$ cat src/rtl/bcd_pkg.sv
// Shared types and constants for the digit-serial BCD adder: controller states,
// the BCD nibble type and the decimal-correction constants.
package bcd_pkg;

  typedef enum logic [1:0] {
    IDLE = 2'd0,
    RUN  = 2'd1,
    DONE = 2'd2
  } state_t;

  typedef logic [3:0] bcd_t;

  localparam bcd_t BCD_MAX  = 4'd9;
  localparam bcd_t BCD_CORR = 4'd6;

endpackage

$ cat src/rtl/bcd_serial_adder_ctrl_if.sv
// Operand and result channels of the serial BCD adder, bundled with
// producer/consumer (master) and adder (slave) views.
interface bcd_serial_adder_ctrl_if #(
  parameter int DIGITS = 8
);

  // Both channels: a transfer happens on the rising edge where valid and ready
  // are both high; once raised, valid and its payload hold until that edge.
  logic                  in_valid;
  logic                  in_ready;
  logic [4*DIGITS-1:0]   a;
  logic [4*DIGITS-1:0]   b;
  logic                  cin;
  logic                  out_valid;
  logic                  out_ready;
  logic [4*DIGITS-1:0]   sum;
  logic                  cout;
  logic                  err;

  modport master (
    output in_valid, a, b, cin, out_ready,
    input  in_ready, out_valid, sum, cout, err
  );

  modport slave (
    input  in_valid, a, b, cin, out_ready,
    output in_ready, out_valid, sum, cout, err
  );

endinterface

$ cat src/rtl/bcd_digit_add.sv
// One-digit BCD adder: binary add plus decimal correction. Non-BCD nibbles
// go through the same rule so results stay deterministic; they raise invalid.
module bcd_digit_add
  import bcd_pkg::*;
(
  input  bcd_t a_d,
  input  bcd_t b_d,
  input  logic c_in,
  output bcd_t s_d,
  output logic c_out,
  output logic invalid
);

  logic [4:0] s;

  always_comb begin
    s       = {1'b0, a_d} + {1'b0, b_d} + {4'b0000, c_in};
    s_d     = s[3:0];
    c_out   = 1'b0;
    // (s + 6) mod 16 only depends on the low nibble of s
    if (s > {1'b0, BCD_MAX}) begin
      s_d   = s[3:0] + BCD_CORR;
      c_out = 1'b1;
    end
    invalid = (a_d > BCD_MAX) || (b_d > BCD_MAX);
  end

endmodule

$ cat src/rtl/bcd_serial_adder_ctrl.sv
// Digit-serial BCD adder controller: latches two packed operands and walks the
// shared digit adder from the least-significant digit up, one digit per cycle.
module bcd_serial_adder_ctrl
  import bcd_pkg::*;
#(
  parameter int DIGITS = 8
) (
  input  logic                      clk,
  input  logic                      rst_n,
  bcd_serial_adder_ctrl_if.slave    bus,
  output state_t                    dbg_state
);

  localparam int W     = 4 * DIGITS;
  localparam int CNT_W = $clog2(DIGITS);
  localparam logic [CNT_W-1:0] LAST = CNT_W'(DIGITS - 1);

  state_t           state;
  state_t           state_nxt;
  logic [CNT_W-1:0] cnt;
  logic [W-1:0]     a_q;
  logic [W-1:0]     b_q;
  logic             carry_q;
  logic [W-1:0]     sum_q;
  logic             cout_q;
  logic             err_q;

  logic             accept;
  logic             last_digit;
  bcd_t             a_dig;
  bcd_t             b_dig;
  bcd_t             s_dig;
  logic             c_dig;
  logic             inv_dig;

  assign bus.in_ready  = (state == IDLE) && rst_n;
  assign bus.out_valid = (state == DONE);
  assign bus.sum       = sum_q;
  assign bus.cout      = cout_q;
  assign bus.err       = err_q;
  assign dbg_state     = state;

  assign accept     = bus.in_valid && bus.in_ready;
  assign last_digit = (cnt == LAST);
  assign a_dig      = a_q[{cnt, 2'b00} +: 4];
  assign b_dig      = b_q[{cnt, 2'b00} +: 4];

  bcd_digit_add u_digit (
    .a_d     (a_dig),
    .b_d     (b_dig),
    .c_in    (carry_q),
    .s_d     (s_dig),
    .c_out   (c_dig),
    .invalid (inv_dig)
  );

  always_comb begin
    state_nxt = state;
    case (state)
      IDLE:    if (accept)        state_nxt = RUN;
      RUN:     if (last_digit)    state_nxt = DONE;
      DONE:    if (bus.out_ready) state_nxt = IDLE;
      default:                    state_nxt = IDLE;
    endcase
  end

  always_ff @(posedge clk) begin
    if (!rst_n) state <= IDLE;
    else        state <= state_nxt;
  end

  // Result registers only move in IDLE (clear on accept) and RUN, so they are
  // frozen for the whole time out_valid is high.
  always_ff @(posedge clk) begin
    if (!rst_n) begin
      cnt     <= '0;
      a_q     <= '0;
      b_q     <= '0;
      carry_q <= 1'b0;
      sum_q   <= '0;
      cout_q  <= 1'b0;
      err_q   <= 1'b0;
    end else begin
      case (state)
        IDLE: begin
          if (accept) begin
            a_q     <= bus.a;
            b_q     <= bus.b;
            carry_q <= bus.cin;
            cnt     <= '0;
            sum_q   <= '0;
            cout_q  <= 1'b0;
            err_q   <= 1'b0;
          end
        end
        RUN: begin
          sum_q[{cnt, 2'b00} +: 4] <= s_dig;
          carry_q                  <= c_dig;
          err_q                    <= err_q | inv_dig;
          if (last_digit) cout_q <= c_dig;
          else            cnt    <= cnt + 1'b1;
        end
        default: ;
      endcase
    end
  end

endmodule

$ cat src/flat_wrapper.sv
// flat-port wrapper written by rule: the top's interface ports become plain ports
module bcd_serial_adder_ctrl_flat import bcd_pkg::*;
#(
  parameter int DIGITS = 8
)
  (clk, rst_n, dbg_state, bus_in_valid, bus_a, bus_b, bus_cin, bus_out_ready, bus_in_ready, bus_out_valid, bus_sum, bus_cout, bus_err);
  bcd_serial_adder_ctrl_if #(.DIGITS(DIGITS)) bus_i ();
  input  logic clk;
  input  logic rst_n;
  output state_t dbg_state;
  input wire logic [$bits(bus_i.in_valid)-1:0] bus_in_valid;
  input wire logic [$bits(bus_i.a)-1:0] bus_a;
  input wire logic [$bits(bus_i.b)-1:0] bus_b;
  input wire logic [$bits(bus_i.cin)-1:0] bus_cin;
  input wire logic [$bits(bus_i.out_ready)-1:0] bus_out_ready;
  output wire logic [$bits(bus_i.in_ready)-1:0] bus_in_ready;
  output wire logic [$bits(bus_i.out_valid)-1:0] bus_out_valid;
  output wire logic [$bits(bus_i.sum)-1:0] bus_sum;
  output wire logic [$bits(bus_i.cout)-1:0] bus_cout;
  output wire logic [$bits(bus_i.err)-1:0] bus_err;
  assign bus_i.in_valid = bus_in_valid;
  assign bus_i.a = bus_a;
  assign bus_i.b = bus_b;
  assign bus_i.cin = bus_cin;
  assign bus_i.out_ready = bus_out_ready;
  assign bus_in_ready = bus_i.in_ready;
  assign bus_out_valid = bus_i.out_valid;
  assign bus_sum = bus_i.sum;
  assign bus_cout = bus_i.cout;
  assign bus_err = bus_i.err;
  bcd_serial_adder_ctrl #(.DIGITS(DIGITS)) u_core (.clk(clk), .rst_n(rst_n), .bus(bus_i), .dbg_state(dbg_state));
endmodule
$ cat config.mk
export PLATFORM = ihp-sg13g2
export DESIGN_NAME = bcd_serial_adder_ctrl_flat
export DESIGN_NICKNAME = d
export VERILOG_FILES = /design/src/rtl/bcd_pkg.sv /design/src/rtl/bcd_serial_adder_ctrl_if.sv /design/src/rtl/bcd_digit_add.sv /design/src/rtl/bcd_serial_adder_ctrl.sv /design/src/flat_wrapper.sv
export SDC_FILE = /design/constraint.sdc
export NUM_CORES = 1
export LEC_CHECK = 0
export ABC_AREA = 1
export ABC_CLOCK_PERIOD_IN_PS = 4400
export BUFFER_PORTS_ARGS = -buffer_cell sg13g2_buf_2
export CORE_ASPECT_RATIO = 0.6
export CORE_UTILIZATION = 25
export CTS_BUF_LIST = sg13g2_buf_2 sg13g2_buf_4 sg13g2_buf_8
export CTS_CLUSTER_DIAMETER = 200
export DETAILED_ROUTE_END_ITERATION = 7
export GPL_TIMING_DRIVEN = 0
export PLACE_DENSITY = 0.53
export SLEW_MARGIN = 30
export SYNTH_ARGS = -nofsm -noshare
export SYNTH_HDL_FRONTEND = slang
export SYNTH_SLANG_ARGS = --single-unit
$ cat constraint.sdc
create_clock -name clk -period 4.4 [get_ports clk]
set_clock_uncertainty 0.15 [all_clocks]
set_input_delay 0.22 -clock clk [delete_from_list [all_inputs] [get_ports clk]]
set_output_delay 0.22 -clock clk [all_outputs]
set_load 0.005 [all_outputs]
## After elaboration in Yosys (flattened, before gate mapping)

Index checks and enable logic that the tools add are counted.

- Flip-flop bits (word level): 104
- Input port bits: 69
- Output and inout port bits: 38
- Word-level logic and storage cells: 56

- $add $sub $neg: 5
- Magnitude comparators: 3
- Eq/ne operators: 7
- Shift-type cells: 4
- Multiplexer cells: 18
- Bitwise gates (word level): 1
- Reductions and logical operators: 10

Operators by type and width:

| kind | number |
|---|---|
| case mux 32 bit (2 select lines) | 1 |
| indexed part select 32 x 6 -> 4 bit | 2 |
| bitwise mux 32 bit | 1 |
| 2-to-1 mux 32 bit | 1 |
| variable shift 4 x 7 -> 32 bit (first input constant) | 1 |
| indexed part select 4 x 7 -> 32 bit | 1 |
| AND reduction 3 bit | 3 |
| > comparator 4 bit (second input constant) | 2 |
| negator 5 -> 7 bit | 1 |
| 2-to-1 mux 2 bit | 3 |
| 2-to-1 mux 3 bit | 2 |
| case mux 1 bit (2 select lines) | 3 |
| case mux 2 bit (3 select lines) | 1 |
| case mux 3 bit (2 select lines) | 1 |
| adder 4 x 4 -> 5 bit | 1 |
| adder 5 x 1 -> 5 bit | 1 |
| > comparator 5 x 4 -> 1 bit (second input constant) | 1 |
| adder 4 x 3 -> 4 bit (second input constant) | 1 |
| 2-to-1 mux 1 bit | 4 |
| 2-to-1 mux 4 bit | 1 |
| != test 2 x 1 -> 1 bit (second input constant) | 2 |
| != test 2 bit (second input constant) | 2 |
| AND reduction 2 bit | 2 |
| adder 3 x 1 -> 3 bit (second input constant) | 1 |
| 8 further kinds | 9 |

## Logic depth before layout (Yosys ltp)

Gate-level depths: netlist of run 1.

- Word-level depth: 8
- Gate-level depth with buffers: 24
- Gate-level depth less buffers: 22

## Cells and area by module

A second synthesis of run 1 with hierarchy kept.

- Cells, all modules: 646
- Area total of the unflattened synthesis: 9684.8 µm²

Modules (own cells, without submodules):

| module | times used | cells each | area an instance (µm²) | sequential area each (µm²) |
|---|---|---|---|---|
| bcd_serial_adder_ctrl | 1 | 606 | 9309.2 | 5094.8 |
| bcd_digit_add | 1 | 40 | 375.6 | 0.0 |

## Worst setup path before layout of run 1

No wires, ideal clock.

- Path type: reg-to-reg
- From: register u_core.cnt[1]
- To: register u_core.sum_q[25] (netlist: u_core.bus.sum[25])
- Library setup time: 126 ps
- Data arrival time: 1621 ps
- Data required time: 4124 ps
- Path slack: 2502 ps
- Cell stages (with the launch flop): 18
- Path buffers: 2
- Clock period less this slack: 1898 ps
- Path through: dfrbpq_1 buf_16 nor2_2 buf_8 inv_4 nor2_2 nor2_1 o21ai_1 o21ai_1 nand2_1 and2_1 xor2_1 nand2_2 nand2_2 nand2_2 xnor2_1 nand3_1 a21oi_1

- Longest elaborated chain between the ends: 8
- Elaborated cells on any way between the ends: 12
- Classes of those cells: add/sub (4); order compare (1); shift (4); mux (3)

Ends and longest elaborated chain:

| element | RTL line | text |
|---|---|---|
| from (decl) | bcd_serial_adder_ctrl.sv:20 | `logic [CNT_W-1:0] cnt;` |
| from (signal assigned) | bcd_serial_adder_ctrl.sv:101 | `else cnt <= cnt + 1'b1;` |
| indexed part select 32 x 6 -> 4 bit (on tied branches) | bcd_serial_adder_ctrl.sv:45, bcd_serial_adder_ctrl.sv:46 |  |
| adder 4 x 4 -> 5 bit | bcd_digit_add.sv:17 | `s = {1'b0, a_d} + {1'b0, b_d} + {4'b0000, c_in};` |
| adder 5 x 1 -> 5 bit | bcd_digit_add.sv:17 |  |
| adder 4 x 3 -> 4 bit / > comparator 5 x 4 -> 1 bit (equally long branches) | bcd_digit_add.sv:22, bcd_digit_add.sv:21 |  |
| 2-to-1 mux 4 bit | bcd_digit_add.sv:21 | `if (s > {1'b0, BCD_MAX}) begin` |
| indexed part select 4 x 7 -> 32 bit | bcd_serial_adder_ctrl.sv:97 | `sum_q[{cnt, 2'b00} +: 4] <= s_dig;` |
| bitwise mux 32 bit * | bcd_serial_adder_ctrl.sv:97 |  |
| case mux 32 bit (2 select lines) * | bcd_serial_adder_ctrl.sv:84 | `case (state)` |
| to (signal, indexed assignment) | bcd_serial_adder_ctrl.sv:97 |  |
| to (decl) | bcd_serial_adder_ctrl.sv:24 | `logic [W-1:0] sum_q;` |

Mark *: on every way between the ends. The rest lies on a longest branch, timed or not.
A chain may end at the register's enable or synchronous reset.

## Worst setup path after layout of run 1

- From: register u_core.cnt[0]
- To: register u_core.sum_q[13] (netlist: u_core.bus.sum[13])

The elaborated chain is that of the path after synthesis.

==> reports/results.tsv, run 1 <==
stage	metric	value	unit
grt	grt_start_max_net_pins	17	
timing	min_period_over_period	0.720	
layout	design_area	0.0123	mm^2
min_path	hp-start	bus_b[30]	
drt	top_layer_used	Metal4	
layout	synthToLayoutAreaGrowth	29.2	%
die	taps	0	
drt	num_vias	4612	
cts	clk_latency	0.23	ns
layout	fin_util	0.332	
timing	finalMaxSlewViolations	0	
worst_setup_path	r2r-start	u_core.cnt[0]$_SDFFE_PN0P_	
layout	seq_area	0.00509	mm^2
drt	dr_wl_metal3	12500	um
layout	drive_gt1_frac	0.182	
place	routabilityCongestion	0.498	
yosys	syn_avg_cell_area	14.9	um^2
grt	globalRouteTotalUtil	0.0608	
die	core	0.0370	mm^2
min_path	hold_depth	3	
cts	clock_sinks	104	
place	placed_cells	877	
yosys	ys_types	30	
yosys	ys_top_cells_by_area	dfrbpq_1 (54%), nand2_1 (13%), o21ai_1 (7.0%)	
die	rows	39	
timing	drv_fanout	1	
grt	grt_overflow	0	
power	power_density	177	mW/mm^2
yosys	synth_top_area_cell	dfrbpq_1	
worst_setup_path	reg2reg_to	u_core.bus.sum[13]$_SDFFE_PN0P_	
layout	multiInputGateArea	0.00357	mm^2
cts	htree_levels	4	
layout	layoutNonFillerInstCount	927	
place	portBuffers	106	
min_path	hold_path_class	primary input to flop	
yosys	syn_area	0.00950	mm^2
cts	clk_pin_slew	0.04	ns
die	chipHeight	186	um
timing	hold_viol	0	
drt	drc	0	
die	ios	107	
timing	setup_tns	0	ns
cts	cts-root-buf	buf_8	
layout	diodes	0	
drt	wl_per_cell	25.8	um
grt	grt_pass1_wl	36000	um
yosys	ys_seq_area_frac	0.536	
worst_setup_path	endpoint_kind	flop	
timing	setup_viol	0	
die	die_width	287	um
drt	wl_metal2	11100	um
timing	grt_setup_unrepaired	no	
yosys	netlist.area_leader.share	0.536	
worst_setup_path	cp_data_arrival_time	3.12	ns
drt	vias_per_cell	4.98	
die	start_util	0.257	
cts	clk_path_buf_depth	2	
cts	cts_tree	built	
timing	fin_crit	3.17	ns
worst_setup_path	crit_fanout	8	
yosys	synth-seq-cells	104	
worst_setup_path	cp_data_required_time	4.36	ns
layout	fillCellCount	2550	
min_path	holdPathEnd	u_core.b_q[30]$_SDFFE_PN0P_	
layout	final_nets	990	
worst_setup_path	worst-r2r-setup-slack	1.23	ns
run	drv_cap	0	
yosys	yosysWarnings	1	
timing	worst_pin_slew	0.476	ns
power	irDropWorstVdd	3830	uV
drt	metal4_length	314	um
die	dieArea	0.0533	mm^2
worst_setup_path	critPathKind	flop to flop	
power	p_leak	1580	nW
grt	antenna_found_initial	0	
timing	slew_headroom	0.810	
drt	drt_iter0_drc	189	
timing	max_freq	316	MHz
drt	drt_wl_total	23900	um
worst_setup_path	reg2reg_depth	18	
place	dpl_cell_area	0.0114	mm^2
outcome	outcome	complete, but fails checks	
outcome	violations	max-fanout violations	
drt	drt_pass1_iterations	4	
power	power	0.00218	W
place	dp_hpwl	19500	um
yosys	synthesis.instances	639	
worst_setup_path	start_kind	flop	
cts	cts_made_buffers	17	
drt	ant_nets	0	
grt	first_global_vias	5159	
routing by layer:
metal	vias up	GRT usage
Metal5	-	0
Metal4	0	0.000904
Metal3	39	0.117
Metal2	1994	0.125
Metal1	2579	-
final cells by class:
| class | instances | share of cell area |
|---|---|---|
| inverter | 85 | 0.0399 |
| timing repair buffer | 160 | 0.129 |
| buffer | 30 | 0.0279 |
| clock inverter | 8 | 0.00355 |
| clock buffer | 17 | 0.0327 |
| sequential | 104 | 0.415 |
| multi-input combinational | 419 | 0.291 |
| tie | 104 | 0.0615 |
flip-flops by register name, summed over array words and instances (netlist names):
register          count
u_core.dbg_state      2
u_core.bus.sum       32
u_core.b_q           32
u_core.bus.cout       1
u_core.cnt            3
u_core.bus.err        1
u_core.a_q           32
u_core.carry_q        1
per-stage QoR:
| step | setup WS (ns) | hold slack, ns |
|---|---|---|
| 2_1_floorplan | 2.50 | 0.118 |
| 3_3_place_gp | 1.78 | 0.131 |
| 3_5_place_dp | 1.19 | 0.132 |
| 4_1_cts | 1.15 | 0.00188 |
| 5_1_grt | 0.917 | 0.00161 |
| 6_report | 1.23 | 0.0110 |
critical path, cell delays in order (launching register included):
cell      delay [ns]
dfrbpq_1        0.25
buf_8           0.11
buf_1           0.18
nand2_2         0.10
buf_1           0.21
inv_4           0.08
buf_8           0.09
buf_1           0.26
a22oi_1         0.11
and2_1          0.10
a22oi_1         0.22
xnor2_1         0.19
inv_2           0.06
o21ai_1         0.17
inv_2           0.06
nand2_2         0.05
xnor2_1         0.38
nand3_1         0.19
a21oi_1         0.09
how the worst max path moves through the flow:
stage | start | endpoint | slack [ns] | cells past startpoint
finish | u_core.cnt[0]$_SDFFE_PN0P_ | u_core.bus.sum[13]$_SDFFE_PN0P_ | 1.23 | 18
CTS | u_core.cnt[0]$_SDFFE_PN0P_ | u_core.bus.sum[13]$_SDFFE_PN0P_ | 1.15 | 18
global route | u_core.cnt[0]$_SDFFE_PN0P_ | u_core.bus.sum[5]$_SDFFE_PN0P_ | 0.92 | 18
global placement | u_core.cnt[0]$_SDFFE_PN0P_ | u_core.bus.sum[9]$_SDFFE_PN0P_ | 1.78 | 14
detailed placement | u_core.cnt[0]$_SDFFE_PN0P_ | u_core.bus.sum[13]$_SDFFE_PN0P_ | 1.19 | 18
floorplan | u_core.cnt[1]$_SDFFE_PN0P_ | u_core.bus.sum[25]$_SDFFE_PN0P_ | 2.50 | 17
repair_timing:
item                      4_1_cts  5_1_grt
gates resized for setup         0        0
setup buffers                   0        0
hold buffers                   23        2
hold endpoints to repair       23        2
where the power goes:
part | total, W | switching [W] | internal [W]
clock network | 0.000531 | 0.000242 | 0.000288
registers | 0.00137 | 0.0000213 | 0.00135
logic | 0.000277 | 0.000173 | 0.000103
cells in the mapped netlist:
library cell,n
a22oi_1,7
tiehi,1
xor2_1,2
nor2_1,30
buf_1,21
nor2b_2,2
nand2_2,14
nand2_1,173
nand4_1,2
inv_2,6
nand2b_1,6
a21o_1,1
xnor2_1,3
nand2b_2,1
nor2b_1,8
inv_4,3
nor3_1,2
buf_2,3
nand3_1,24
buf_16,1
or2_1,1
and2_1,3
a221oi_1,3
o21ai_1,73
a21oi_1,53
a21oi_2,4
inv_1,76
nor2_2,7
buf_8,5
dfrbpq_1,104
cells in the final DEF, fill, tap and decap left out, drive strengths merged:
master,count
nand2b,7
xnor2,3
and2,3
inv,93
a22oi,7
or2,1
nor3,2
xor2,2
o21ai,73
dfrbpq,104
nand3,24
tiehi,104
buf,182
nor2b,10
nor2,37
a21o,1
dlygate4sd3,25
a221oi,3
a21oi,57
nand2,187
nand4,2
cell families (layout without fill, tap and decap cells):
| logic type | Yosys count | after routing | synth area share |
|---|---|---|---|
| AND/OR/NAND/NOR | 273 | 273 | 0.228 |
| AO/OA/AOI/OAI | 141 | 141 | 0.140 |
| buffers and inverters | 115 | 300 | 0.0876 |
| flip-flops | 104 | 104 | 0.536 |
| XOR/XNOR | 5 | 5 | 0.00764 |
| other | 1 | 104 | 0.000764 |
(Power assumes the default switching activity.)
==> run 2: changes to the inputs <==
--- a/config.mk
+++ b/config.mk
@@ -6,7 +6,7 @@
 export NUM_CORES = 1
 export LEC_CHECK = 0
 export ABC_AREA = 1
-export ABC_CLOCK_PERIOD_IN_PS = 4400
+export ABC_CLOCK_PERIOD_IN_PS = 3270
 export BUFFER_PORTS_ARGS = -buffer_cell sg13g2_buf_2
 export CORE_ASPECT_RATIO = 0.6
 export CORE_UTILIZATION = 25
==> constraint.sdc (replaced) <==
create_clock -name clk -period 3.27 [get_ports clk]
set_clock_uncertainty 0.15 [all_clocks]
set_input_delay 0.1635 -clock clk [delete_from_list [all_inputs] [get_ports clk]]
set_output_delay 0.1635 -clock clk [all_outputs]
set_load 0.005 [all_outputs]
==> run 2 against run 1 <==
Clock power is 35% higher. Utilization up 1.9 points. Die area unchanged. Largest cell class unchanged. First-iteration DRC count decreased by 9.0%. The run still ends with max-fanout violations unresolved.
==> reports/results.tsv, run 2 (synthesis gave the netlist of run 1 again) <==
stage	metric	value	unit	change
timing	drv_fanout	1		unchanged
timing	setup_tns	0	ns	unchanged
worst_setup_path	critPathKind	flop to flop		
cts	clk_latency	0.23	ns	about the same
worst_setup_path	startpoint	u_core.cnt[0]$_SDFFE_PN0P_		
layout	diodes	0		unchanged
place	dp_hpwl	19500	um	unchanged
worst_setup_path	critPathMostFrequentCell	a21oi_1		
cts	cts_made_buffers	17		unchanged
worst_setup_path	crit_chain	buf_8 > buf_1 > nand2_2 > buf_1 > inv_4 > buf_8 > buf_2 > a22oi_1 > and2_1 > a22oi_1 > xnor2_1 > inv_2 > o21ai_1 > inv_2 > a21oi_1 > a21oi_1 > a21oi_1 > dlygate4sd3_1		
drt	wl_per_cell	25.0	um	-3.3%
grt	grt_pass1_wl	36700	um	+1.9%
power	irDropWorstVdd	5150	uV	+34%
place	routabilityCongestion	0.498		unchanged
worst_setup_path	path_buf_inv	9		+1
drt	wl_metal2	11400	um	+1.9%
min_path	holdPathEnd	u_core.b_q[27]$_SDFFE_PN0P_		
layout	drive_gt1_frac	0.176		-0.00602
worst_setup_path	critPathSlowestCell	dlygate4sd3_1		
cts	clk_pin_slew	0.04	ns	about the same
drt	dr_wl_metal3	12500	um	+0.47%
drt	drt_wl_total	24200	um	+1.2%
cts	cts-root-buf	buf_8		
timing	fin_crit	2.99	ns	-0.180 ns
place	placed_cells	877		unchanged
worst_setup_path	endpoint_kind	flop		
timing	setup_viol	0		unchanged
cts	clk_path_buf_depth	2		unchanged
drt	metal4_length	332	um	+5.7%
timing	max_freq	335	MHz	+6.0%
timing	holdWs	0.142	ns	+0.131 ns
layout	synthToLayoutAreaGrowth	36.7	%	
drt	drc	0		unchanged
worst_setup_path	r2r-start	u_core.cnt[0]$_SDFFE_PN0P_		
cts	htree_levels	4		unchanged
cts	clock_sinks	104		unchanged
die	rows	39		unchanged
layout	fin_util	0.351		+0.0192
timing	finalMaxSlewViolations	0		unchanged
drt	drt_iter0_drc	172		-9.0%
outcome	violations	max-fanout violations		
timing	slew_headroom	0.853		+0.0428
layout	final_common_cell	nand2_1		
timing	setup_ws	0.283	ns	-0.950 ns
place	portBuffers	106		unchanged
worst_setup_path	crit_family	buffers and inverters		
min_path	hold_depth	2		-1
grt	grt_overflow	0		unchanged
worst_setup_path	reg2reg_depth	18		unchanged
worst_setup_path	crit_fanout	8		unchanged
min_path	hold_path_class	flop to flop		
worst_setup_path	worst-r2r-setup-slack	0.28	ns	-0.95 ns
place	post-place-ws	0.0558	ns	-1.13 ns
layout	layoutNonFillerInstCount	970		+4.6%
die	start_util	0.257		unchanged
grt	first_global_vias	5357		+3.8%
min_path	hp-start	u_core.b_q[27]$_SDFFE_PN0P_		
drt	vias_per_cell	4.89		-1.7%
run	drv_cap	0		unchanged
timing	worst_pin_slew	0.369	ns	-0.107 ns
die	ios	107		unchanged
layout	layout_common_cells	nand2_1 (173), buf_2 (110), dfrbpq_1 (104), tiehi (104), inv_1 (84)		
worst_setup_path	cp_num_cells	18		unchanged
worst_setup_path	cp_data_arrival_time	2.95	ns	-0.17 ns
worst_setup_path	cp_data_required_time	3.24	ns	-1.12 ns
timing	grt_setup_unrepaired	no		
cts	cts_tree	built		
worst_setup_path	reg2reg_to	u_core.carry_q$_SDFFE_PN0P_		
worst_setup_path	critPathMaxStageDelay	0.37	ns	about the same
die	core	0.0370	mm^2	unchanged
timing	min_period_over_period	0.913		+0.194
die	taps	0		unchanged
grt	grt_start_max_net_pins	17		unchanged
timing	hold_viol	0		unchanged
power	p_leak	1550	nW	-1.9%
grt	globalRouteTotalUtil	0.0616		+0.000814
die	die_width	287	um	unchanged
die	chipHeight	186	um	unchanged
grt	antenna_found_initial	0		unchanged
drt	num_vias	4743		+2.8%
worst_setup_path	start_kind	flop		
die	dieArea	0.0533	mm^2	unchanged
drt	drt_pass1_iterations	4		unchanged
layout	final_nets	1033		+4.3%
power	power_density	229	mW/mm^2	+29%
drt	ant_nets	0		unchanged
outcome	outcome	complete, but fails checks		
## run 2: final cells by class
class                   count  area, um^2
repair buffers            203        2290
plain buffers              30         343
tie cells                 104         755
flip-flops and latches    104        5090
fillers                  2512       24000
inverters                  85         490
clock inverters             8        43.5
clock buffers              17         401
multi-input cells         419        3570
## run 2: how the worst max path moves through the flow
stage | endpoint | slack [ns]
after global routing | u_core.carry_q$_SDFFE_PN0P_ | 0.06
after floorplan | u_core.bus.sum[25]$_SDFFE_PN0P_ | 1.37
after global placement | u_core.bus.sum[9]$_SDFFE_PN0P_ | 0.65
after detailed placement | u_core.bus.sum[13]$_SDFFE_PN0P_ | 0.06
after CTS | u_core.bus.sum[13]$_SDFFE_PN0P_ | 0.02
final | u_core.carry_q$_SDFFE_PN0P_ | 0.28
## run 2: metrics by stage
step,power (W),area (um^2)
global route,0.00310,13000
floorplan,0.00207,10300
global placement,0.00220,11200
CTS,0.00299,13000
finish,0.00298,13000
detailed placement,0.00222,11400
## run 2: repair_timing
| action | CTS | global route |
|---|---|---|
| setup buffers | 0 | 1 |
| hold endpoints to repair | 67 | 0 |
| hold buffers | 67 | 0 |
| endpoints found under the setup margin | 0 | 9 |
| gates resized for setup | 0 | 1 |
## run 2: where the power goes
part | total (W) | switching, W | internal, W
Clock | 0.000715 | 0.000326 | 0.000387
Combinational | 0.000421 | 0.000240 | 0.000181
Sequential | 0.00184 | 0.0000286 | 0.00181
Total | 0.00298 | 0.000595 | 0.00238
## run 2: tightest hold or removal path: stages, from the launching register on
cell	delay, ns
dfrbpq_1	0.18
nand2_1	0.04
o21ai_1	0.04
## run 2: layer usage
metal	part of all wire	vias to the layer above	global-route usage
Metal1	-	2664	-
Metal2	0.47	2041	0.127
Metal3	0.52	38	0.118
Metal4	0.014	0	0.000904
Metal5	0	-	0
